Note: the PDK is modified. The flow below ran on ASAP7 with modified .lib files, in which the cells' delays, pin capacitances and power were randomly rescaled. The results are therefore not those of the original ASAP7. The other PDK files (.lef, .gds, wire RC) are unchanged.

$ cat src/rtl/pipe_hazard_ctrl_pkg.sv
// Shared pipeline definitions: FSM states, the zero register and field widths.
package pipe_hazard_ctrl_pkg;

  // Register-field width used by the pipeline registers and the hazard compare.
  localparam int REG_W = 5;

  // Width of the internal consecutive-freeze counter.
  localparam int WAIT_W = 16;

  // X31 reads as zero, so a write to it can never create a dependency.
  localparam logic [REG_W-1:0] XZR = 5'd31;

  // Controller state: normal flow, or holding for a data-memory access.
  typedef enum logic {
    RUN      = 1'b0,
    MEM_WAIT = 1'b1
  } state_e;

endpackage

$ cat src/rtl/pipe_hazard_ctrl_sat_counter.sv
// Saturating up-counter: counts enabled cycles and sticks at all-ones.
module sat_counter #(
  parameter int WIDTH = 16
) (
  input  logic             clock,
  input  logic             reset_n,
  input  logic             enable,
  output logic [WIDTH-1:0] count
);

  logic [WIDTH-1:0] count_q;
  logic [WIDTH-1:0] count_d;

  // Next count: step by one when enabled unless already saturated.
  always_comb begin
    count_d = count_q;
    if (enable && !(&count_q)) begin
      count_d = count_q + WIDTH'(1);
    end
  end

  // Count register, cleared by the asynchronous reset.
  always_ff @(posedge clock or negedge reset_n) begin
    if (!reset_n) begin
      count_q <= '0;
    end else begin
      count_q <= count_d;
    end
  end

  assign count = count_q;

endmodule

$ cat src/rtl/pipe_hazard_ctrl.sv
// Hazard and sequencing controller for the five-stage LEGv8 pipeline.
// Drives the write enables and flushes of the pipeline registers, detects
// load-use hazards, flushes wrong-path work on a taken branch, freezes the
// pipeline while data memory is busy, and keeps a wait timeout plus
// saturating performance counters.
//
// Control outputs are Mealy outputs with a fixed priority:
// reset > freeze > taken branch > load-use > normal flow.
module pipe_hazard_ctrl
  import pipe_hazard_ctrl_pkg::*;
#(
  parameter int TIMEOUT = 64,
  parameter int CNT_W   = 16
) (
  input  logic             clock,
  input  logic             reset_n,
  input  logic [REG_W-1:0] id_rn,
  input  logic [REG_W-1:0] id_rmt,
  input  logic             id_uses_rn,
  input  logic             id_uses_rmt,
  input  logic [REG_W-1:0] idex_rd,
  input  logic             idex_memread,
  input  logic             branch_taken,
  input  logic             dmem_req,
  input  logic             dmem_ready,
  output logic             pc_write,
  output logic             ifid_write,
  output logic             pipe_write,
  output logic             ifid_flush,
  output logic             idex_flush,
  output logic             exmem_flush,
  output logic             mem_timeout,
  output logic [CNT_W-1:0] stall_cnt,
  output logic [CNT_W-1:0] flush_cnt,
  output logic [CNT_W-1:0] wait_cnt,
  output state_e           dbg_state
);

  localparam logic [WAIT_W-1:0] TMO_LAST = WAIT_W'(TIMEOUT - 1);

  state_e            state_q, state_d;
  logic [WAIT_W-1:0] wait_run_q, wait_run_d;
  logic              mem_timeout_q, mem_timeout_d;

  logic load_use;
  logic freeze;
  logic stall_en;
  logic flush_en;
  logic wait_en;

  // A load in ID/EX feeding a source of the IF/ID instruction; XZR never counts.
  assign load_use = idex_memread && (idex_rd != XZR) &&
                    ((id_uses_rn  && (idex_rd == id_rn)) ||
                     (id_uses_rmt && (idex_rd == id_rmt)));

  // Memory access outstanding and not completing this cycle.
  assign freeze = ((state_q == RUN) || (state_q == MEM_WAIT)) &&
                  dmem_req && !dmem_ready;

  // Priority-encoded pipeline control and counter enables.
  always_comb begin
    pc_write    = 1'b1;
    ifid_write  = 1'b1;
    pipe_write  = 1'b1;
    ifid_flush  = 1'b0;
    idex_flush  = 1'b0;
    exmem_flush = 1'b0;
    stall_en    = 1'b0;
    flush_en    = 1'b0;
    wait_en     = 1'b0;
    if (!reset_n) begin
      pc_write    = 1'b0;
      ifid_write  = 1'b0;
      pipe_write  = 1'b0;
      ifid_flush  = 1'b1;
      idex_flush  = 1'b1;
      exmem_flush = 1'b1;
    end else if (freeze) begin
      // Everything holds, so a pending branch or hazard is simply deferred.
      pc_write   = 1'b0;
      ifid_write = 1'b0;
      pipe_write = 1'b0;
      wait_en    = 1'b1;
    end else if (branch_taken) begin
      // The dependent instruction of any load-use is itself being flushed.
      ifid_flush  = 1'b1;
      idex_flush  = 1'b1;
      exmem_flush = 1'b1;
      flush_en    = 1'b1;
    end else if (load_use) begin
      // Hold PC and IF/ID, let the load advance, insert one bubble.
      pc_write   = 1'b0;
      ifid_write = 1'b0;
      idex_flush = 1'b1;
      stall_en   = 1'b1;
    end
  end

  // Next state: enter the wait on a freeze, leave once memory completes.
  always_comb begin
    state_d = state_q;
    case (state_q)
      RUN:      if (freeze)  state_d = MEM_WAIT;
      MEM_WAIT: if (!freeze) state_d = RUN;
      default:  state_d = RUN;
    endcase
  end

  // Consecutive-freeze length and the sticky timeout flag.
  always_comb begin
    wait_run_d    = '0;
    mem_timeout_d = mem_timeout_q;
    if (freeze) begin
      wait_run_d = (&wait_run_q) ? wait_run_q : wait_run_q + WAIT_W'(1);
      if (wait_run_q == TMO_LAST) begin
        mem_timeout_d = 1'b1;
      end
    end
  end

  // State, wait-length and timeout registers.
  always_ff @(posedge clock or negedge reset_n) begin
    if (!reset_n) begin
      state_q       <= RUN;
      wait_run_q    <= '0;
      mem_timeout_q <= 1'b0;
    end else begin
      state_q       <= state_d;
      wait_run_q    <= wait_run_d;
      mem_timeout_q <= mem_timeout_d;
    end
  end

  assign mem_timeout = mem_timeout_q;
  assign dbg_state   = state_q;

  sat_counter #(.WIDTH(CNT_W)) u_stall_cnt (
    .clock   (clock),
    .reset_n (reset_n),
    .enable  (stall_en),
    .count   (stall_cnt)
  );

  sat_counter #(.WIDTH(CNT_W)) u_flush_cnt (
    .clock   (clock),
    .reset_n (reset_n),
    .enable  (flush_en),
    .count   (flush_cnt)
  );

  sat_counter #(.WIDTH(CNT_W)) u_wait_cnt (
    .clock   (clock),
    .reset_n (reset_n),
    .enable  (wait_en),
    .count   (wait_cnt)
  );

endmodule

$ cat config.mk
export PLATFORM = asap7
export DESIGN_NAME = pipe_hazard_ctrl
export DESIGN_NICKNAME = d
export VERILOG_FILES = /design/src/rtl/pipe_hazard_ctrl_pkg.sv /design/src/rtl/pipe_hazard_ctrl_sat_counter.sv /design/src/rtl/pipe_hazard_ctrl.sv
export SDC_FILE = /design/constraint.sdc
export NUM_CORES = 1
export LEC_CHECK = 0
export CAP_MARGIN = 20
export CORE_MARGIN = 1.5
export CORE_UTILIZATION = 26
export CORNER = TC
export CTS_BUF_LIST = BUFx8_ASAP7_75t_R
export CTS_CLUSTER_SIZE = 25
export DETAILED_ROUTE_END_ITERATION = 8
export DONT_BUFFER_PORTS = 1
export HOLD_SLACK_MARGIN = 12.0
export PLACE_DENSITY = 0.46
export SYNTH_ARGS = -nofsm -noshare
export SYNTH_HDL_FRONTEND = slang
export SYNTH_SLANG_ARGS = --single-unit
export TC_NLDM_LIB_FILES = /design/modified/asap7sc7p5t_AO_RVT_TT_nldm_211120.lib /design/modified/asap7sc7p5t_INVBUF_RVT_TT_nldm_220122.lib /design/modified/asap7sc7p5t_OA_RVT_TT_nldm_211120.lib /design/modified/asap7sc7p5t_SIMPLE_RVT_TT_nldm_211120.lib /design/modified/asap7sc7p5t_SEQ_RVT_TT_nldm_220123.lib
$ cat constraint.sdc
# times in ps, capacitances in fF
create_clock -name clock -period 610 [get_ports clock]
set_input_delay 61 -clock clock [delete_from_list [all_inputs] [get_ports clock]]
set_output_delay 61 -clock clock [all_outputs]
set_load 1 [all_outputs]
$ cat asap7_excerpts/config.mk
# Some lines of asap7/config.mk
# The design's config.mk overrides what is set with ?=.
export DONT_USE_CELLS          = *x1p*_ASAP7* *xp*_ASAP7*
export DONT_USE_CELLS          += SDF* ICG*
export MIN_ROUTING_LAYER       ?= M2
export MIN_CLK_ROUTING_LAYER   ?= M4
export MAX_ROUTING_LAYER       ?= M7
$ cat asap7_excerpts/tech.lef
# Some lines of asap7/lef/asap7_tech_1x_201209.lef
LAYER M1
  TYPE ROUTING ;
  DIRECTION VERTICAL ;
  PITCH 0.036 ;
  WIDTH 0.018 ;
END M1
LAYER M2
  TYPE ROUTING ;
  DIRECTION HORIZONTAL ;
  WIDTH 0.018 ;
  PITCH 0.045 0.036 ;
END M2
LAYER M3
  TYPE ROUTING ;
  DIRECTION VERTICAL ;
  PITCH 0.036 ;
  WIDTH 0.018 ;
END M3
LAYER M4
  TYPE ROUTING ;
  DIRECTION HORIZONTAL ;
  PITCH 0.048 ;
  WIDTH 0.024 ;
END M4
LAYER M5
  TYPE ROUTING ;
  DIRECTION VERTICAL ;
  PITCH 0.048 ;
  WIDTH 0.024 ;
END M5
LAYER M6
  TYPE ROUTING ;
  DIRECTION HORIZONTAL ;
  PITCH 0.064 ;
  WIDTH 0.032 ;
END M6
LAYER M7
  TYPE ROUTING ;
  DIRECTION VERTICAL ;
  PITCH 0.064 ;
  WIDTH 0.032 ;
  TYPE ROUTING ;
  DIRECTION VERTICAL ;
END M7
# Some lines of asap7/lef/asap7sc7p5t_28_R_1x_220121a.lef
SITE asap7sc7p5t
  CLASS CORE ;
  SIZE 0.054 BY 0.270 ;
END asap7sc7p5t
$ cat asap7_excerpts/setRC.tcl
# Some lines of asap7/setRC.tcl
# kohm/um and fF/um, for estimates until the routed wires are extracted.
set_layer_rc -layer M2 -resistance 4.62311E-02 -capacitance 1.84542E-01
set_layer_rc -layer M3 -resistance 3.63251E-02 -capacitance 1.53955E-01
set_layer_rc -layer M4 -resistance 2.03083E-02 -capacitance 1.89434E-01
set_layer_rc -layer M5 -resistance 1.93005E-02 -capacitance 1.71593E-01
set_layer_rc -layer M6 -resistance 1.18619E-02 -capacitance 1.76146E-01
set_layer_rc -layer M7 -resistance 1.25311E-02 -capacitance 1.47030E-01
set_wire_rc -signal -resistance 3.23151E-02 -capacitance 1.73323E-01
set_wire_rc -clock -resistance 5.13971E-02 -capacitance 1.44549E-01
$ cat asap7_excerpts/modified/cells.lib
/* Modified .lib (not the original ASAP7 values) */
/* Excerpt of the modified library that the flow read. Cells: for some kinds of gate, the type with
   the most total area after synthesis (run 1). It also covers part of the worst setup path after
   layout (run 1). Delay tables are given for some arcs of that path, cut to the rows and columns
   near its slews and loads. Where several tables fit an arc's edges, the slowest sets its delay;
   tables that set no delay on this path are left out. Further tables are examples, with their first
   few index points only. All files have the units and conditions of the first. Other cells,
   attributes and tables are omitted. */
/* /design/modified/asap7sc7p5t_AO_RVT_TT_nldm_211120.lib (modified) */
library (asap7sc7p5t_AO_RVT_TT_nldm_211120) {
  delay_model : table_lookup;
  capacitive_load_unit (1,ff);
  leakage_power_unit : "1pW";
  time_unit : "1ps";
  voltage_unit : "1V";
  nom_voltage : 0.7;
  lu_table_template (delay_template_7x7_x1) {
    variable_1 : input_net_transition;
    variable_2 : total_output_net_capacitance;
  }
  cell (AO21x1_ASAP7_75t_R) {
    area : 0.08748;
    leakage_power () {
      value : 71.5865;
    }
    pin (Y) {
      direction : output;
      function : "(A1 * A2) + (B)";
      timing () {
        related_pin : "A1";
        timing_sense : positive_unate;
        timing_type : combinational;
        cell_rise (delay_template_7x7_x1) {
          index_1 ("5, 10");
          index_2 ("0.72, 1.44");
          values ( \
            "24.233, 28.9894", \
            "25.8432, 30.5973" \
          );
        }
      }
    }
    pin (A1) {
      direction : input;
      capacitance : 0.700592;
      rise_capacitance : 0.700592;
      fall_capacitance : 0.689824;
    }
    pin (A2) {
      direction : input;
      capacitance : 0.718225;
      rise_capacitance : 0.718225;
      fall_capacitance : 0.717709;
    }
    pin (B) {
      direction : input;
      capacitance : 0.719129;
      rise_capacitance : 0.711283;
      fall_capacitance : 0.719129;
    }
  }
}
/* /design/modified/asap7sc7p5t_INVBUF_RVT_TT_nldm_220122.lib (modified) */
library (asap7sc7p5t_INVBUF_RVT_TT_nldm_211120) {
  lu_table_template (delay_template_7x7_x1) {
    variable_1 : input_net_transition;
    variable_2 : total_output_net_capacitance;
  }
  power_lut_template (power_template_7x7_x1) {
    variable_1 : input_transition_time;
    variable_2 : total_output_net_capacitance;
  }
  cell (BUFx2_ASAP7_75t_R) {
    area : 0.0729;
    leakage_power () {
      value : 143.247;
    }
    pin (Y) {
      direction : output;
      function : "A";
    }
    pin (A) {
      direction : input;
      capacitance : 0.678534;
      rise_capacitance : 0.678534;
      fall_capacitance : 0.678472;
    }
  }
  cell (BUFx3_ASAP7_75t_R) {
    area : 0.08748;
    pin (Y) {
      direction : output;
      function : "A";
      timing () {
        related_pin : "A";
        timing_sense : positive_unate;
        timing_type : combinational;
        cell_fall (delay_template_7x7_x1) {
          index_1 ("20, 40, 80");
          index_2 ("2.88, 5.76, 11.52");
          values ( \
            "40.4748, 46.7146, 57.5751", \
            "51.0312, 57.4779, 68.6626", \
            "65.6437, 72.4665, 84.0337" \
          );
        }
      }
    }
    pin (A) {
      direction : input;
      capacitance : 0.799579;
      rise_capacitance : 0.799579;
      fall_capacitance : 0.799549;
    }
  }
  cell (INVx1_ASAP7_75t_R) {
    area : 0.04374;
    leakage_power () {
      value : 37.8575;
    }
    pin (Y) {
      direction : output;
      function : "!A";
      timing () {
        related_pin : "A";
        timing_sense : negative_unate;
        timing_type : combinational;
        cell_rise (delay_template_7x7_x1) {
          index_1 ("5, 10, 20");
          index_2 ("0.72, 1.44");
          values ( \
            "6.49272, 9.25077", \
            "8.1774, 10.9189", \
            "10.8976, 14.3525" \
          );
        }
      }
      internal_power () {
        related_pin : "A";
        rise_power (power_template_7x7_x1) {
          index_1 ("5, 10, 20");
          index_2 ("0.72, 1.44, 2.88");
          values ( \
            "0.0765929, 0.0785969, 0.0799508", \
            "0.0732293, 0.0751199, 0.0756989", \
            "0.07205, 0.0732451, 0.0756208" \
          );
        }
      }
    }
    pin (A) {
      direction : input;
      capacitance : 0.607529;
      rise_capacitance : 0.607529;
      fall_capacitance : 0.607254;
    }
  }
}
/* /design/modified/asap7sc7p5t_OA_RVT_TT_nldm_211120.lib (modified) */
library (asap7sc7p5t_OA_RVT_TT_nldm_211120) {
  lu_table_template (delay_template_7x7_x1) {
    variable_1 : input_net_transition;
    variable_2 : total_output_net_capacitance;
  }
  cell (OA21x2_ASAP7_75t_R) {
    area : 0.10206;
    pin (Y) {
      direction : output;
      function : "(A1 * B) + (A2 * B)";
      timing () {
        related_pin : "B";
        timing_sense : positive_unate;
        timing_type : combinational;
        when : "(A1 * !A2)";
        cell_fall (delay_template_7x7_x1) {
          index_1 ("40, 80");
          index_2 ("2.88, 5.76");
          values ( \
            "29.6033, 34.5519", \
            "37.7161, 42.868" \
          );
        }
      }
    }
    pin (A1) {
      direction : input;
      capacitance : 0.54359;
      rise_capacitance : 0.536202;
      fall_capacitance : 0.54359;
    }
    pin (A2) {
      direction : input;
      capacitance : 0.573193;
      rise_capacitance : 0.572246;
      fall_capacitance : 0.573193;
    }
    pin (B) {
      direction : input;
      capacitance : 0.561201;
      rise_capacitance : 0.561201;
      fall_capacitance : 0.553809;
    }
  }
  cell (OAI21x1_ASAP7_75t_R) {
    area : 0.11664;
    leakage_power () {
      value : 163.899;
    }
    pin (Y) {
      direction : output;
      function : "(!A1 * !A2) + (!B)";
    }
    pin (A1) {
      direction : input;
      capacitance : 1.09015;
      rise_capacitance : 1.09015;
      fall_capacitance : 1.07511;
    }
    pin (A2) {
      direction : input;
      capacitance : 0.933447;
      rise_capacitance : 0.933447;
      fall_capacitance : 0.933374;
    }
    pin (B) {
      direction : input;
      capacitance : 1.22568;
      rise_capacitance : 1.22358;
      fall_capacitance : 1.22568;
    }
  }
}
/* /design/modified/asap7sc7p5t_SIMPLE_RVT_TT_nldm_211120.lib (modified) */
library (asap7sc7p5t_SIMPLE_RVT_TT_nldm_211120) {
  lu_table_template (delay_template_7x7_x1) {
    variable_1 : input_net_transition;
    variable_2 : total_output_net_capacitance;
  }
  power_lut_template (power_template_7x7_x1) {
    variable_1 : input_transition_time;
    variable_2 : total_output_net_capacitance;
  }
  cell (AND4x1_ASAP7_75t_R) {
    area : 0.10206;
    leakage_power () {
      value : 92.1278;
    }
    pin (Y) {
      direction : output;
      function : "(A * B * C * D)";
      timing () {
        related_pin : "A";
        timing_sense : positive_unate;
        timing_type : combinational;
        cell_rise (delay_template_7x7_x1) {
          index_1 ("5, 10, 20");
          index_2 ("0.72, 1.44");
          values ( \
            "39.3601, 45.5252", \
            "41.0471, 47.2649", \
            "44.9526, 51.111" \
          );
        }
      }
    }
    pin (A) {
      direction : input;
      capacitance : 0.737329;
      rise_capacitance : 0.735894;
      fall_capacitance : 0.737329;
    }
    pin (B) {
      direction : input;
      capacitance : 0.685126;
      rise_capacitance : 0.685126;
      fall_capacitance : 0.67105;
    }
    pin (C) {
      direction : input;
      capacitance : 0.681137;
      rise_capacitance : 0.681137;
      fall_capacitance : 0.664752;
    }
    pin (D) {
      direction : input;
      capacitance : 0.704046;
      rise_capacitance : 0.704046;
      fall_capacitance : 0.687954;
    }
  }
  cell (NAND2x1_ASAP7_75t_R) {
    area : 0.08748;
    leakage_power () {
      value : 54.7413;
    }
    pin (Y) {
      direction : output;
      function : "(!A) + (!B)";
      timing () {
        related_pin : "A";
        timing_sense : negative_unate;
        timing_type : combinational;
        cell_rise (delay_template_7x7_x1) {
          index_1 ("5, 10, 20");
          index_2 ("0.72, 1.44, 2.88");
          values ( \
            "15.7732, 20.2788, 29.0667", \
            "18.3806, 23.0341, 31.7926", \
            "23.9411, 28.5068, 37.3739" \
          );
        }
      }
    }
    pin (A) {
      direction : input;
      capacitance : 1.25753;
      rise_capacitance : 1.25753;
      fall_capacitance : 1.21154;
    }
    pin (B) {
      direction : input;
      capacitance : 1.25772;
      rise_capacitance : 1.25583;
      fall_capacitance : 1.25772;
    }
  }
  cell (NOR2x1_ASAP7_75t_R) {
    area : 0.08748;
    leakage_power () {
      value : 94.3722;
    }
    pin (Y) {
      direction : output;
      function : "(!A * !B)";
    }
    pin (A) {
      direction : input;
      capacitance : 0.991346;
      rise_capacitance : 0.954106;
      fall_capacitance : 0.991346;
    }
    pin (B) {
      direction : input;
      capacitance : 1.00701;
      rise_capacitance : 1.00701;
      fall_capacitance : 1.00456;
    }
  }
  cell (NOR2x2_ASAP7_75t_R) {
    area : 0.1458;
    pin (Y) {
      direction : output;
      function : "(!A * !B)";
      timing () {
        related_pin : "A";
        timing_sense : negative_unate;
        timing_type : combinational;
        cell_rise (delay_template_7x7_x1) {
          index_1 ("5, 10, 20");
          index_2 ("1.44, 2.88, 5.76");
          values ( \
            "15.4566, 20.1971, 29.5239", \
            "17.9283, 22.6996, 32.073", \
            "21.8273, 27.1564, 36.6007" \
          );
        }
      }
    }
    pin (A) {
      direction : input;
      capacitance : 1.91148;
      rise_capacitance : 1.84401;
      fall_capacitance : 1.91148;
    }
    pin (B) {
      direction : input;
      capacitance : 2.03032;
      rise_capacitance : 2.03032;
      fall_capacitance : 2.02308;
    }
  }
  cell (OR4x1_ASAP7_75t_R) {
    area : 0.10206;
    leakage_power () {
      value : 99.4861;
    }
    pin (Y) {
      direction : output;
      function : "(A) + (B) + (C) + (D)";
      timing () {
        related_pin : "A";
        timing_sense : positive_unate;
        timing_type : combinational;
        cell_fall (delay_template_7x7_x1) {
          index_1 ("40, 80, 160");
          index_2 ("0.72, 1.44, 2.88");
          values ( \
            "65.3776, 71.8978, 82.4157", \
            "79.4419, 86.1422, 97.3675", \
            "100.394, 107.507, 118.536" \
          );
        }
      }
      timing () {
        related_pin : "C";
        timing_sense : positive_unate;
        timing_type : combinational;
        cell_fall (delay_template_7x7_x1) {
          index_1 ("20, 40, 80, 160");
          index_2 ("2.88, 5.76");
          values ( \
            "80.0468, 97.8296", \
            "86.2203, 103.968", \
            "96.591, 114.758", \
            "111.72, 130.356" \
          );
        }
      }
    }
    pin (A) {
      direction : input;
      capacitance : 0.673678;
      rise_capacitance : 0.673678;
      fall_capacitance : 0.669523;
    }
    pin (B) {
      direction : input;
      capacitance : 0.623596;
      rise_capacitance : 0.611414;
      fall_capacitance : 0.623596;
    }
    pin (C) {
      direction : input;
      capacitance : 0.618988;
      rise_capacitance : 0.606843;
      fall_capacitance : 0.618988;
    }
    pin (D) {
      direction : input;
      capacitance : 0.640972;
      rise_capacitance : 0.626915;
      fall_capacitance : 0.640972;
    }
  }
  cell (OR5x1_ASAP7_75t_R) {
    area : 0.11664;
    pin (Y) {
      direction : output;
      function : "(A) + (B) + (C) + (D) + (E)";
      timing () {
        related_pin : "E";
        timing_sense : positive_unate;
        timing_type : combinational;
        cell_fall (delay_template_7x7_x1) {
          index_1 ("40, 80");
          index_2 ("1.44, 2.88, 5.76");
          values ( \
            "90.4582, 102.162, 121.253", \
            "98.3974, 110.265, 129.532" \
          );
        }
      }
    }
    pin (A) {
      direction : input;
      capacitance : 0.583827;
      rise_capacitance : 0.583827;
      fall_capacitance : 0.582286;
    }
    pin (B) {
      direction : input;
      capacitance : 0.530724;
      rise_capacitance : 0.517716;
      fall_capacitance : 0.530724;
    }
    pin (C) {
      direction : input;
      capacitance : 0.528847;
      rise_capacitance : 0.515466;
      fall_capacitance : 0.528847;
    }
    pin (D) {
      direction : input;
      capacitance : 0.529559;
      rise_capacitance : 0.516456;
      fall_capacitance : 0.529559;
    }
    pin (E) {
      direction : input;
      capacitance : 0.571717;
      rise_capacitance : 0.557665;
      fall_capacitance : 0.571717;
    }
  }
  cell (TIEHIx1_ASAP7_75t_R) {
    area : 0.04374;
    leakage_power () {
      value : 0.5261;
    }
    pin (H) {
      direction : output;
      function : "1";
    }
  }
  cell (XNOR2x2_ASAP7_75t_R) {
    area : 0.16038;
    leakage_power () {
      value : 167.941;
    }
    pin (Y) {
      direction : output;
      function : "(A * B) + (!A * !B)";
      timing () {
        related_pin : "A";
        timing_sense : positive_unate;
        timing_type : combinational;
        when : "B";
        cell_rise (delay_template_7x7_x1) {
          index_1 ("5, 10, 20");
          index_2 ("1.44, 2.88, 5.76");
          values ( \
            "20.3331, 23.7646, 29.6576", \
            "21.4052, 24.8363, 30.7304", \
            "23.4927, 26.9123, 32.7846" \
          );
        }
      }
      internal_power () {
        related_pin : "B";
        when : "!A";
        rise_power (power_template_7x7_x1) {
          index_1 ("5, 10, 20");
          index_2 ("1.44, 2.88, 5.76");
          values ( \
            "0.33299, 0.33832, 0.343557", \
            "0.330298, 0.335407, 0.340452", \
            "0.326333, 0.331442, 0.336775" \
          );
        }
      }
    }
    pin (A) {
      direction : input;
      capacitance : 1.32281;
      rise_capacitance : 1.31701;
      fall_capacitance : 1.32281;
    }
    pin (B) {
      direction : input;
      capacitance : 1.27887;
      rise_capacitance : 1.27887;
      fall_capacitance : 1.13665;
    }
  }
}
/* /design/modified/asap7sc7p5t_SEQ_RVT_TT_nldm_220123.lib (modified) */
library (asap7sc7p5t_SEQ_RVT_TT_nldm_220123) {
  lu_table_template (delay_template_7x7) {
    variable_1 : input_net_transition;
    variable_2 : total_output_net_capacitance;
  }
  power_lut_template (passive_power_template_7x1) {
    variable_1 : input_transition_time;
  }
  cell (DFFASRHQNx1_ASAP7_75t_R) {
    area : 0.37908;
    leakage_power () {
      value : 323.182;
    }
    pin (QN) {
      direction : output;
      function : "IQN";
      timing () {
        related_pin : "CLK";
        timing_sense : non_unate;
        timing_type : rising_edge;
        cell_fall (delay_template_7x7) {
          index_1 ("20, 40");
          index_2 ("5.76, 11.52");
          values ( \
            "98.5984, 123.463", \
            "105.121, 130.003" \
          );
        }
      }
    }
    pin (CLK) {
      direction : input;
      capacitance : 0.481415;
      rise_capacitance : 0.481415;
      fall_capacitance : 0.47954;
      internal_power () {
        when : "(!D * !RESETN * !SETN * !QN)";
        rise_power (passive_power_template_7x1) {
          index_1 ("5, 10, 20");
          values ( \
            "0.234972, 0.232415, 0.228121" \
          );
        }
      }
    }
    pin (D) {
      direction : input;
      capacitance : 0.584146;
      rise_capacitance : 0.584146;
      fall_capacitance : 0.581105;
    }
    pin (RESETN) {
      direction : input;
      capacitance : 0.769382;
      rise_capacitance : 0.769382;
      fall_capacitance : 0.766817;
    }
    pin (SETN) {
      direction : input;
      capacitance : 1.12263;
      rise_capacitance : 1.12033;
      fall_capacitance : 1.12263;
    }
    ff (IQN,IQNN) {
      clear : "!SETN";
      clocked_on : "CLK";
      next_state : "!D";
      preset : "!RESETN";
    }
  }
}
(results with the modified .lib)
Word level (Yosys, flattened, before mapping)
Index checks and enable logic that the tools add are counted.
Widths: inputs -> output; s select.
{ "word_totals": {"output_inout_bits": 56, "word_cells": 54, "reg_bits": 66} }
{ "classes": {"n_reduce_logical": 18, "addsub": 4, "mux": 21, "eq_ne": 5} }
{ "ops": {"columns": ["operator", "count"], "rows": [
  ["$add 16x1->16 const B", 4],
  ["$reduce_and 16->1", 4],
  ["$mux 16", 2],
  ["$mux 1", 19],
  ["$eq 16x6->1 const B", 1],
  ["$eq 5x5->1", 2],
  ["$logic_and 1x1->1", 8],
  ["$ne 5x5->1 const B", 1],
  ["$logic_not 1->1", 4],
  ["$ne 2x2->1 const B", 1],
  ["$reduce_and 2->1", 1],
  ["$logic_or 1x1->1", 1]
]} }

Longest topological paths before layout
Gate-level depths: netlist (run 1).
{ "depth": {"depth_word": 9, "depth_mapped": 7} }

Hierarchy
Synthesis (run 1) repeated with hierarchy kept, for this count alone.
{ "unflattened": {"cells_unflattened": 359, "area_unflattened_um2": 54.121} }
{ "modules_own_cells": {"columns": ["module", "cells_per_inst", "n_inst", "area_per_inst_um2"], "rows": [
  ["sat_counter", 83, 3, 12.568],
  ["pipe_hazard_ctrl", 110, 1, 16.417]
]} }

Worst setup path after synthesis (run 1)
Ideal clock, no wire load.
{ "synth_timing": {"path_kind": "register to register", "startpoint": "register wait_run_q[0]", "endpoint": "register wait_run_q[10]", "slack_ps": 82.6, "arrival_ps": 496.2, "stages_incl_launch_ff": 8, "t_required_ps": 578.8, "n_path_buf": 2, "cell_sequence": "DFFASRHQNx1 > OR4x1 > BUFx3 > OR4x1 > OR5x1 > BUFx6f > AO21x1 > OAI21x1"} }
{ "synth_between": {"elab_chain_len": 3, "elab_cells_between_ends": 5} }
{ "synth_rtl": {"columns": ["item", "line", "text"], "rows": [
  ["start, declared", "pipe_hazard_ctrl.sv:42", "logic [WAIT_W-1:0] wait_run_q, wait_run_d;"],
  ["start signal, assigned", "pipe_hazard_ctrl.sv:129", "wait_run_q <= wait_run_d;"],
  ["$add 16x1->16", "pipe_hazard_ctrl.sv:114", "wait_run_d = (&wait_run_q) ? wait_run_q : wait_run_q + WAIT_W'(1);"],
  ["$mux 16", "pipe_hazard_ctrl.sv:114", null],
  ["$mux 16", "pipe_hazard_ctrl.sv:113", "if (freeze) begin"]
]} }
Several ways; a longest one is shown, not always the timed one. The select of a mux whose other input is x is not followed.
A chain may end at the register's enable or synchronous reset.

Worst setup path in the final report (run 1)
{ "layout_timing": {"startpoint": "register wait_run_q[4]", "endpoint": "register wait_run_q[5]"} }
Same word-level chain as after synthesis.

Use of the excerpt's cells after synthesis (run 1)
{ "synth_cell_usage": {"columns": ["cell", "count", "total_area_um2"], "rows": [
  ["DFFASRHQNx1", 66, 25.019],
  ["XNOR2x2", 49, 7.859],
  ["INVx1", 68, 2.974],
  ["OR4x1", 21, 2.143],
  ["OAI21x1", 17, 1.983],
  ["NAND2x1", 16, 1.400],
  ["AND4x1", 11, 1.123],
  ["OR5x1", 9, 1.050],
  ["AO21x1", 7, 0.612],
  ["NOR2x1", 7, 0.612],
  ["OA21x2", 6, 0.612],
  ["BUFx2", 7, 0.510],
  ["NOR2x2", 1, 0.146],
  ["BUFx3", 1, 0.087],
  ["TIEHIx1", 1, 0.044],
  ["other types (14)", 68, 6.794],
  ["all cells", 355, 52.969]
]} }

Cell delays on the worst setup path of the routed design (run 1)
With extracted wires. A load is pins plus wire; the timer also models wire resistance, so a delay can differ from the table's value at that load.
{ "layout_path_start": {"path_kind": "register to register", "launch_clk_at_ps": 96.8} }
{ "layout_arcs": {"columns": ["cell", "arc", "edge_in_out", "input_wire_delay_ps", "input_transition_ps", "fanout", "load_cap_fF", "cell_delay_ps", "out_arrival_ps"], "rows": [
  ["DFFASRHQNx1", "CLK -> QN", "rise -> fall", 0.0, 24.4, 6, 6.02, 100.9, 197.7],
  ["OR4x1", "A -> Y", "fall -> fall", 0.6, 68.7, 3, 2.33, 88.8, 287.1],
  ["OR4x1", "C -> Y", "fall -> fall", 0.2, 43.2, 4, 3.53, 90.8, 378.1],
  ["OR5x1", "E -> Y", "fall -> fall", 0.4, 55.7, 4, 3.26, 107.7, 486.2],
  ["BUFx3", "A -> Y", "fall -> fall", 0.4, 57.3, 9, 11.32, 74.3, 560.9],
  ["OA21x2", "B -> Y", "fall -> fall", 1.0, 53.5, 2, 3.02, 32.5, 594.4],
  ["NOR2x2", "A -> Y", "fall -> rise", 0.2, 17.1, 1, 0.62, 17.8, 612.3]
]} }
{ "layout_path_end": {"arrival_ps": 612.4, "t_required_ps": 687.0, "slack_ps": 74.6} }

(results with the modified .lib)
==> impl_metrics.ini, run 1 <==
[run_status]
status = finished, final reports clean

[setup_path]
required_ps = 687
cp.arrival_ps = 612
path_max_fanout = 9
cp-start-kind = register
rr_startpoint = wait_run_q[4]$_DFFE_PN0P_
r2r_cells = 6
critPathCaptureType = register
setup.reg_to_reg.worst_slack_ps = 75
r2r_end = wait_run_q[5]$_DFFE_PN0P_
critical_path_class = reg -> reg

[drt]
vias_per_cell = 6.30
first_pass_iters = 4
drc = 0
drt_iter0_drc = 66
routed_wl_mm = 1.09
vias = 3383
wl_per_cell_um = 2.03
ant_nets = 0

[cts]
cts_root_buf = BUFx8
cts_setup_buffers = 0
clkLatencyLatePin_ps = 99
cts_max_path_buffers = 2
cts_tree = done
clk_pin_slew_ps = 25
cts_hold_buf = 4
cts.sinks = 66
htreeDepth = 3
cts_made_buffers = 9

[floorplanning]
die_h_um = 17.3
start_util_pct = 26.5
fp.dieW_um = 17.3
die-area_um2 = 298
rows = 52
pin_count = 79
fp.coreArea_um2 = 200

[timing]
fin_tns_setup_ps = 0
drv_slew = 0
setup_viol = 0
rsz0062_at_grt = no
fin_crit_ps = 535
max_slew_margin_pct = 37.9
hold_violations = 0
worst_pin_slew_ps = 199
timing.fmax_mhz = 1870
fin_worst_skew_ps = 6.15
period_share_pct = 87.8

[yosys]
ys_seq_area_share_pct = 47.2
synth_cells = 355
avgSynthCellArea_um2 = 0.149
ys_ff_latch = 66
ys_types = 29
ys_warn_count = 1
syn-cell-area_um2 = 53.0

[pwr]
p_comb_share_pct = 21.0
power_uw = 269
p_switching_uw = 99.8
ir_worst_vdd_v = 0.00111
power.density_nw_per_um2 = 4420
switching_share_pct = 37.2
intPower_uw = 169
p_clk_share_pct = 36.1
p_leak_nw = 39.4
p_seq_share_pct = 43.0

[layout]
final_core_util_pct = 30.4
seq_area_um2 = 25.0
n_fill_cell = 920
antenna_cells = 0
final_common_cell = INVx1
multiInputGateArea_um2 = 24.2
drive_gt1_share_pct = 23.6
final_cell_mix = INVx1, DFFASRHQNx1, TIEHIx1
fin_area_um2 = 60.8
finalNetCount = 452
syn_to_final_growth_pct = 14.8

[place]
io_buffer_count = 0
placed_cell_area_um2 = 58.4
post-dp-hpwl_um = 794
gp_congestion = 0.533

[grt]
grt_pass1_vias = 3195
grt_max_degree = 67
grt_pass1_wl_mm = 1.71
grt_overflow = 0
globalRouteTotalUtil_pct = 4.48

[flow_run]
max-cap-violations = 0

[min_path]
hold_path_class = in -> async
-- final cells by class --
class	count	share of cell area, %
inverters	68	4.89
well taps	104	4.99
clock buffers	10	2.88
multi-input cells	211	39.8
repair buffers	7	1.08
clock inverters	5	0.456
tie cells	66	4.75
flip-flops and latches	66	41.2
-- cells in the mapped netlist --
library cell,number,area [um2]
OAI22x1,2,0.292
AND5x1,2,0.233
BUFx6f,1,0.146
AO21x1,7,0.612
OR3x1,24,2.10
BUFx3,1,0.0875
AOI21x1,1,0.117
OR2x2,8,0.700
OAI21x1,17,1.98
XNOR2x2,49,7.86
BUFx2,7,0.510
NAND2x1,16,1.40
NOR3x1,2,0.321
INVx1,68,2.97
NOR2x2,1,0.146
OA22x2,1,0.146
OR4x1,21,2.14
AND3x1,8,0.700
AOI211x1,1,0.175
TIEHIx1,1,0.0437
AND4x1,11,1.12
AO32x1,1,0.117
OA211x2,4,0.467
AND2x2,12,1.05
AO211x2,1,0.233
DFFASRHQNx1,66,25.0
OR5x1,9,1.05
NOR2x1,7,0.612
OA21x2,6,0.612
-- state kept, by name (all words and copies together) (netlist names) --
name	flops
u_flush_cnt.count	16
u_stall_cnt.count	16
u_wait_cnt.count	16
wait_run_q	16
mem_timeout	1
dbg_state	1
-- metrics by stage --
| step | hold slack, ps | instances | setup WS, ps |
|---|---|---|---|
| 2_1_floorplan | 36.7 | 420 | 82.6 |
| 3_3_place_gp | 39.1 | 518 | 79.4 |
| 3_5_place_dp | 39.7 | 518 | 76.0 |
| 4_1_cts | 24.6 | 537 | 74.6 |
| 5_1_grt | 25.7 | 537 | 58.7 |
| 6_report | 22.7 | 537 | 74.6 |
-- power groups by stage --
| stage | Sequential, mW | Clock (mW) | Combinational [mW] |
|---|---|---|---|
| floorplan | 0.116 | 0 | 0.0484 |
| global placement | 0.118 | 0 | 0.0541 |
| detailed placement | 0.118 | 0 | 0.0543 |
| CTS | 0.116 | 0.100 | 0.0579 |
| global route | 0.117 | 0.104 | 0.0605 |
| finish | 0.115 | 0.0969 | 0.0563 |
-- critical path, cell delays in order (launching register included) --
cell and delay (ps):
DFFASRHQNx1 101, OR4x1 89, OR4x1 91, OR5x1 108, BUFx3 74, OA21x2 33
NOR2x2 18
-- worst max-delay path by stage --
stage | depth (start not counted) | endpoint | startpoint
6_report | 6 | wait_run_q[5]$_DFFE_PN0P_ | wait_run_q[4]$_DFFE_PN0P_
5_1_grt | 6 | wait_run_q[5]$_DFFE_PN0P_ | wait_run_q[4]$_DFFE_PN0P_
4_1_cts | 6 | wait_run_q[5]$_DFFE_PN0P_ | wait_run_q[4]$_DFFE_PN0P_
3_5_place_dp | 6 | wait_run_q[5]$_DFFE_PN0P_ | wait_run_q[4]$_DFFE_PN0P_
3_3_place_gp | 6 | wait_run_q[5]$_DFFE_PN0P_ | wait_run_q[4]$_DFFE_PN0P_
2_1_floorplan | 7 | wait_run_q[10]$_DFFE_PN0P_ | wait_run_q[0]$_DFFE_PN0P_
-- logic make-up (layout without fill, tap and decap cells) --
logic type                count (synthesis)  in the layout  synth area share [%]
AOI/OAI and AO/OA                        41             41                  8.97
xor gates and xnor gates                 49             49                  14.8
buffers and inverters                    77             90                  7.02
DFF                                      66             66                  47.2
other                                     1             66                0.0826
and+or+nand+nor                         121            121                  21.9
-- metal layers --
metal / vias to the layer above / wire [um] / global-route usage, %
M4: 43 / 134 / 2.84
M2: 1888 / 430 / 9.45
M3: 198 / 475 / 7.89
M7: - / 0 / 0
M1: 1254 / - / -
M5: 0 / 51 / 2.02
M6: 0 / 0 / 0
Power figures use the tool's default switching activity.
==> run 2: changes to the inputs <==
CTS_BUF_LIST = default   (was BUFx8_ASAP7_75t_R)
PLACE_DENSITY = default   (was 0.46)
PLACE_DENSITY_LB_ADDON = 0.3   (was default)
(results with the modified .lib)
==> run 2 against run 1 <==
Fmax shrank 2.9%. Clock-buffer cell count grew 2. Critical path type unchanged. Largest cell class unchanged. Worst hold slack gained 4.0 ps. First-iteration DRC count shrank 9.1%.
==> impl_metrics.ini, run 2 (same netlist as run 1, synthesis figures left out) <==
[run_status]
status = finished, final reports clean

[timing]
drv_slew = 0
fin_tns_setup_ps = 0
timing.fmax_mhz = 1810
fin_worst_skew_ps = 8.61
period_share_pct = 90.4
worst_slack_ps = 58.7
whs_ps = 26.7
fin_crit_ps = 551
rsz0062_at_grt = no
setup_viol = 0
worst_pin_slew_ps = 204
max_slew_margin_pct = 36.3
hold_violations = 0

[floorplanning]
die-area_um2 = 298
fp.coreArea_um2 = 200
start_util_pct = 26.5
rows = 52
die_h_um = 17.3
pin_count = 79
fp.dieW_um = 17.3

[pwr]
p_seq_share_pct = 44.4
ir_worst_vdd_v = 0.00105
switching_share_pct = 39.1
p_leak_nw = 39.5
intPower_uw = 158
power_uw = 259
p_switching_uw = 101
p_clk_share_pct = 33.5
power.density_nw_per_um2 = 4250
p_comb_share_pct = 22.1

[grt]
globalRouteTotalUtil_pct = 4.58
grt_pass1_vias = 3147
grt_max_degree = 54
grt_pass1_wl_mm = 1.71
grt_overflow = 0

[drt]
ant_nets = 0
vias_per_cell = 6.37
wl_m3_um = 487
first_pass_iters = 4
vias = 3455
top_layer_used = M5
drt_iter0_drc = 60
route.m4.wl_um = 124
routed_wl_mm = 1.12
drc = 0
drt-m2-wl_um = 463
wl_per_cell_um = 2.06

[place]
post-dp-hpwl_um = 795
gp_congestion = 0.543
dp_slack_ps = 69.7
placed_cell_area_um2 = 58.5
dp_cells = 519
io_buffer_count = 0

[layout]
final_common_cell = INVx1
stdcell_count = 542
final_cell_mix = INVx1, DFFASRHQNx1, TIEHIx1
n_fill_cell = 926
final_core_util_pct = 30.4
seq_area_um2 = 25.0
drive_gt1_share_pct = 24.9
antenna_cells = 0
fin_area_um2 = 60.9
finalNetCount = 457
multiInputGateArea_um2 = 24.2
syn_to_final_growth_pct = 15.0

[cts]
clk_pin_slew_ps = 40
htreeDepth = 3
clkLatencyLatePin_ps = 118
cts_root_buf = BUFx4
cts_made_buffers = 9
cts_tree = done
cts.sinks = 66
cts_max_path_buffers = 2

[setup_path]
required_ps = 702
critical_path_class = reg -> reg
critPathCaptureType = register
path_max_fanout = 7
cp-start-kind = register
cp.arrival_ps = 643

[min_path]
hold_path_class = in -> reg

[flow_run]
max-cap-violations = 0
==> run 2: final timing paths <==
kind,from,to,slack [ps],cells past startpoint
min in group asynchronous,reset_n,wait_run_q[0]$_DFFE_PN0P_,41,4
max reg2reg,wait_run_q[10]$_DFFE_PN0P_,wait_run_q[2]$_DFFE_PN0P_,59,5
max in group asynchronous,reset_n,u_stall_cnt.count[12]$_DFFE_PN0P_,440,5
min,dmem_req,u_flush_cnt.count[0]$_DFFE_PN0P_,27,3
min reg2reg,u_flush_cnt.count[15]$_DFFE_PN0P_,u_flush_cnt.count[15]$_DFFE_PN0P_,72,1
max,wait_run_q[10]$_DFFE_PN0P_,wait_run_q[2]$_DFFE_PN0P_,59,5
==> run 2: area by class of cell <==
class,count,share of cell area [%]
repair buffers,12,1.87
multi-input cells,211,39.7
clock buffers,12,2.32
well taps,104,4.98
tie cells,66,4.74
flip-flops and latches,66,41.1
clock inverters,3,0.431
inverters,68,4.88
==> run 2: power groups by stage <==
stage	Clock (mW)	Sequential (mW)	Combinational [mW]
after floorplan	0	0.116	0.0484
after global placement	0	0.118	0.0537
after detailed placement	0	0.118	0.0545
after CTS	0.0900	0.115	0.0586
after global routing	0.0948	0.116	0.0616
final	0.0869	0.115	0.0572
==> run 2: what timing repair did <==
item                                    4_1_cts  5_1_grt
setup buffers                                 0        0
endpoints found under the setup margin        0        0
endpoints found under the hold margin        68        0
hold buffers                                  8        0
==> run 2: routing by layer <==
layer / track usage (%) / up-vias
M7: 0 / -
M6: 0 / 0
M5: 1.85 / 0
M4: 2.57 / 50
M3: 8.04 / 184
M2: 10.2 / 1957
M1: - / 1264
==> run 2: worst max-delay path: stages (launching register included) <==
cell and delay [ps]:
DFFASRHQNx1 103, OR4x1 91, OR4x1 90, OR5x1 127, BUFx3 80, NAND2x1 33
==> run 3: changes to the inputs <==
ABC_AREA = 1   (was default)
(results with the modified .lib)
==> run 3 against run 2 <==
Synthesized area up 18%. Setup slack better by 57 ps. Cell count up 18%. Clock skew down 0.46 ps. Routed wire length up 13%. Via count up 15%. Core utilization down 0.33 points.
==> impl_metrics.ini, run 3 <==
[place]
gp_congestion = 0.530
post-dp-hpwl_um = 937
io_buffer_count = 0

[timing]
fin_worst_skew_ps = 8.15
max_slew_margin_pct = 46.1
drv_slew = 0
hold_violations = 0
rsz0062_at_grt = no
period_share_pct = 81.0
timing.fmax_mhz = 2020
fin_tns_setup_ps = 0
worst_pin_slew_ps = 173
setup_viol = 0
fin_crit_ps = 494

[layout]
finalNetCount = 544
n_fill_cell = 1075
drive_gt1_share_pct = 19.6
final_common_cell = INVx1
antenna_cells = 0
final_cell_mix = INVx1, OAI21x1, DFFASRHQNx1, TIEHIx1, XOR2x2
syn_to_final_growth_pct = 12.5
final_core_util_pct = 30.1

[yosys]
synth_top_area_share_pct = 40.0
ys_types = 33
ys_ff_latch = 66
synth_cells = 442
avgSynthCellArea_um2 = 0.141
yosysTopAreaCell = DFFASRHQNx1
synth_common_cells = INVx1, OAI21x1, DFFASRHQNx1
synth_area_leaders = DFFASRHQNx1, OAI21x1, XOR2x2
syn-cell-area_um2 = 62.5
synth-main-ff-cell = DFFASRHQNx1
synthArstFlopShare_pct = 100
synth.most_common_cell = INVx1
ys_warn_count = 1
ys_seq_area_share_pct = 40.0

[drt]
routed_wl_mm = 1.27
drt-m2-wl_um = 522
ant_nets = 0
route.m4.wl_um = 113
vias_per_cell = 6.22
vias = 3969
drc = 0
wl_per_cell_um = 1.99
drt_iter0_drc = 50
first_pass_iters = 3
wl_m3_um = 570

[setup_path]
path_max_fanout = 9
cp.arrival_ps = 598
critPathCaptureType = register
cp-start-kind = register
required_ps = 714
critical_path_class = reg -> reg

[floorplanning]
die_h_um = 18.5
start_util_pct = 26.8
die-area_um2 = 342
pin_count = 79
fp.dieW_um = 18.5
fp.coreArea_um2 = 234
rows = 56

[cts]
cts_setup_buffers = 0
clkLatencyLatePin_ps = 118
cts_root_buf = BUFx4
htreeDepth = 3
cts_tree = done
cts_made_buffers = 9
cts.sinks = 66
cts_max_path_buffers = 2
clk_pin_slew_ps = 37
cts_hold_buf = 13

[grt]
globalRouteTotalUtil_pct = 4.61
grt_overflow = 0
grt_pass1_vias = 3722
grt_max_degree = 48
grt_pass1_wl_mm = 2.01

[flow_run]
max-cap-violations = 0

[run_status]
status = finished, final reports clean

[pwr]
power.density_nw_per_um2 = 4200
ir_worst_vdd_v = 0.00105
power_uw = 295
p_leak_nw = 47.4

[min_path]
hold_path_class = in -> reg
-- run 3: changes by cell type in the layout (fill, tap and decap cells not counted), moves of 7 or more --
| cell | change |
|---|---|
| OR2x2 | -7 |
| OR4x1 | -19 |
| AND3x1 | +20 |
| OAI21x1 | +65 |
| INVx1 | +19 |
| OR5x1 | -9 |
| OR3x1 | -20 |
| AO21x1 | +7 |
| XNOR2x2 | -34 |
| XOR2x2 | +34 |
| AND2x2 | -10 |
| NOR2x1 | +24 |
| NAND2x1 | +8 |
-- run 3: layout make-up --
cell class	count	area [um2]	area share [%]
clock inverters	4	0.204	0.290
flip-flops and latches	66	25.0	35.6
well taps	112	3.27	4.65
inverters	86	3.79	5.39
repair buffers	14	1.24	1.76
clock buffers	12	1.41	2.01
multi-input cells	278	32.5	46.2
tie cells	66	2.89	4.11
-- run 3: report_power, final --
| part | switching (mW) | total, mW | internal [mW] |
|---|---|---|---|
| logic | 0.0600 | 0.0868 | 0.0267 |
| clock network | 0.0486 | 0.0840 | 0.0354 |
| registers | 0.0216 | 0.125 | 0.103 |
| total | 0.130 | 0.295 | 0.165 |
-- run 3: final timing paths --
kind	slack (ps)	endpoint	from	cells after the start
max in group asynchronous	426	mem_timeout$_DFFE_PN0P_	reset_n	5
max reg2reg	116	u_flush_cnt.count[2]$_DFFE_PN0P_	u_flush_cnt.count[1]$_DFFE_PN0P_	6
max	116	u_flush_cnt.count[2]$_DFFE_PN0P_	u_flush_cnt.count[1]$_DFFE_PN0P_	6
min	23	u_flush_cnt.count[2]$_DFFE_PN0P_	branch_taken	4
min in group asynchronous	47	wait_run_q[1]$_DFFE_PN0P_	reset_n	4
min reg2reg	73	u_flush_cnt.count[1]$_DFFE_PN0P_	u_flush_cnt.count[1]$_DFFE_PN0P_	1
-- run 3: metrics by stage --
stage	hold slack (ps)	std cells	setup WS (ps)	instance area, um2
global route	15.0	638	94.0	70.3
finish	23.3	638	116	70.3
detailed placement	38.2	609	116	67.5
floorplan	36.7	507	141	65.4
global placement	38.0	609	124	67.5
CTS	17.8	638	113	70.3
-- run 3: cells by family after synthesis --
family	synth area share, %
other	0.0700
AOI/OAI and AO/OA	20.1
buffers and inverters	7.95
DFF	40.0
xor gates and xnor gates	12.6
and+or+nand+nor	19.3
-- run 3: layer usage --
layer | up-vias | share of wire (%) | GRT usage (%)
M7 | - | 0 | 0
M2 | 2246 | 41 | 10.3
M4 | 48 | 8.9 | 2.10
M6 | 0 | 0 | 0
M3 | 178 | 45 | 8.37
M5 | 0 | 5.0 | 1.96
M1 | 1497 | - | -
-- run 3: critical path: stages (launching register included) --
cell and delay [ps]:
DFFASRHQNx1 93, NOR2x1 65, NAND3x1 68, NOR3x1 96, NAND3x2 95, OA21x2 41
XOR2x2 20
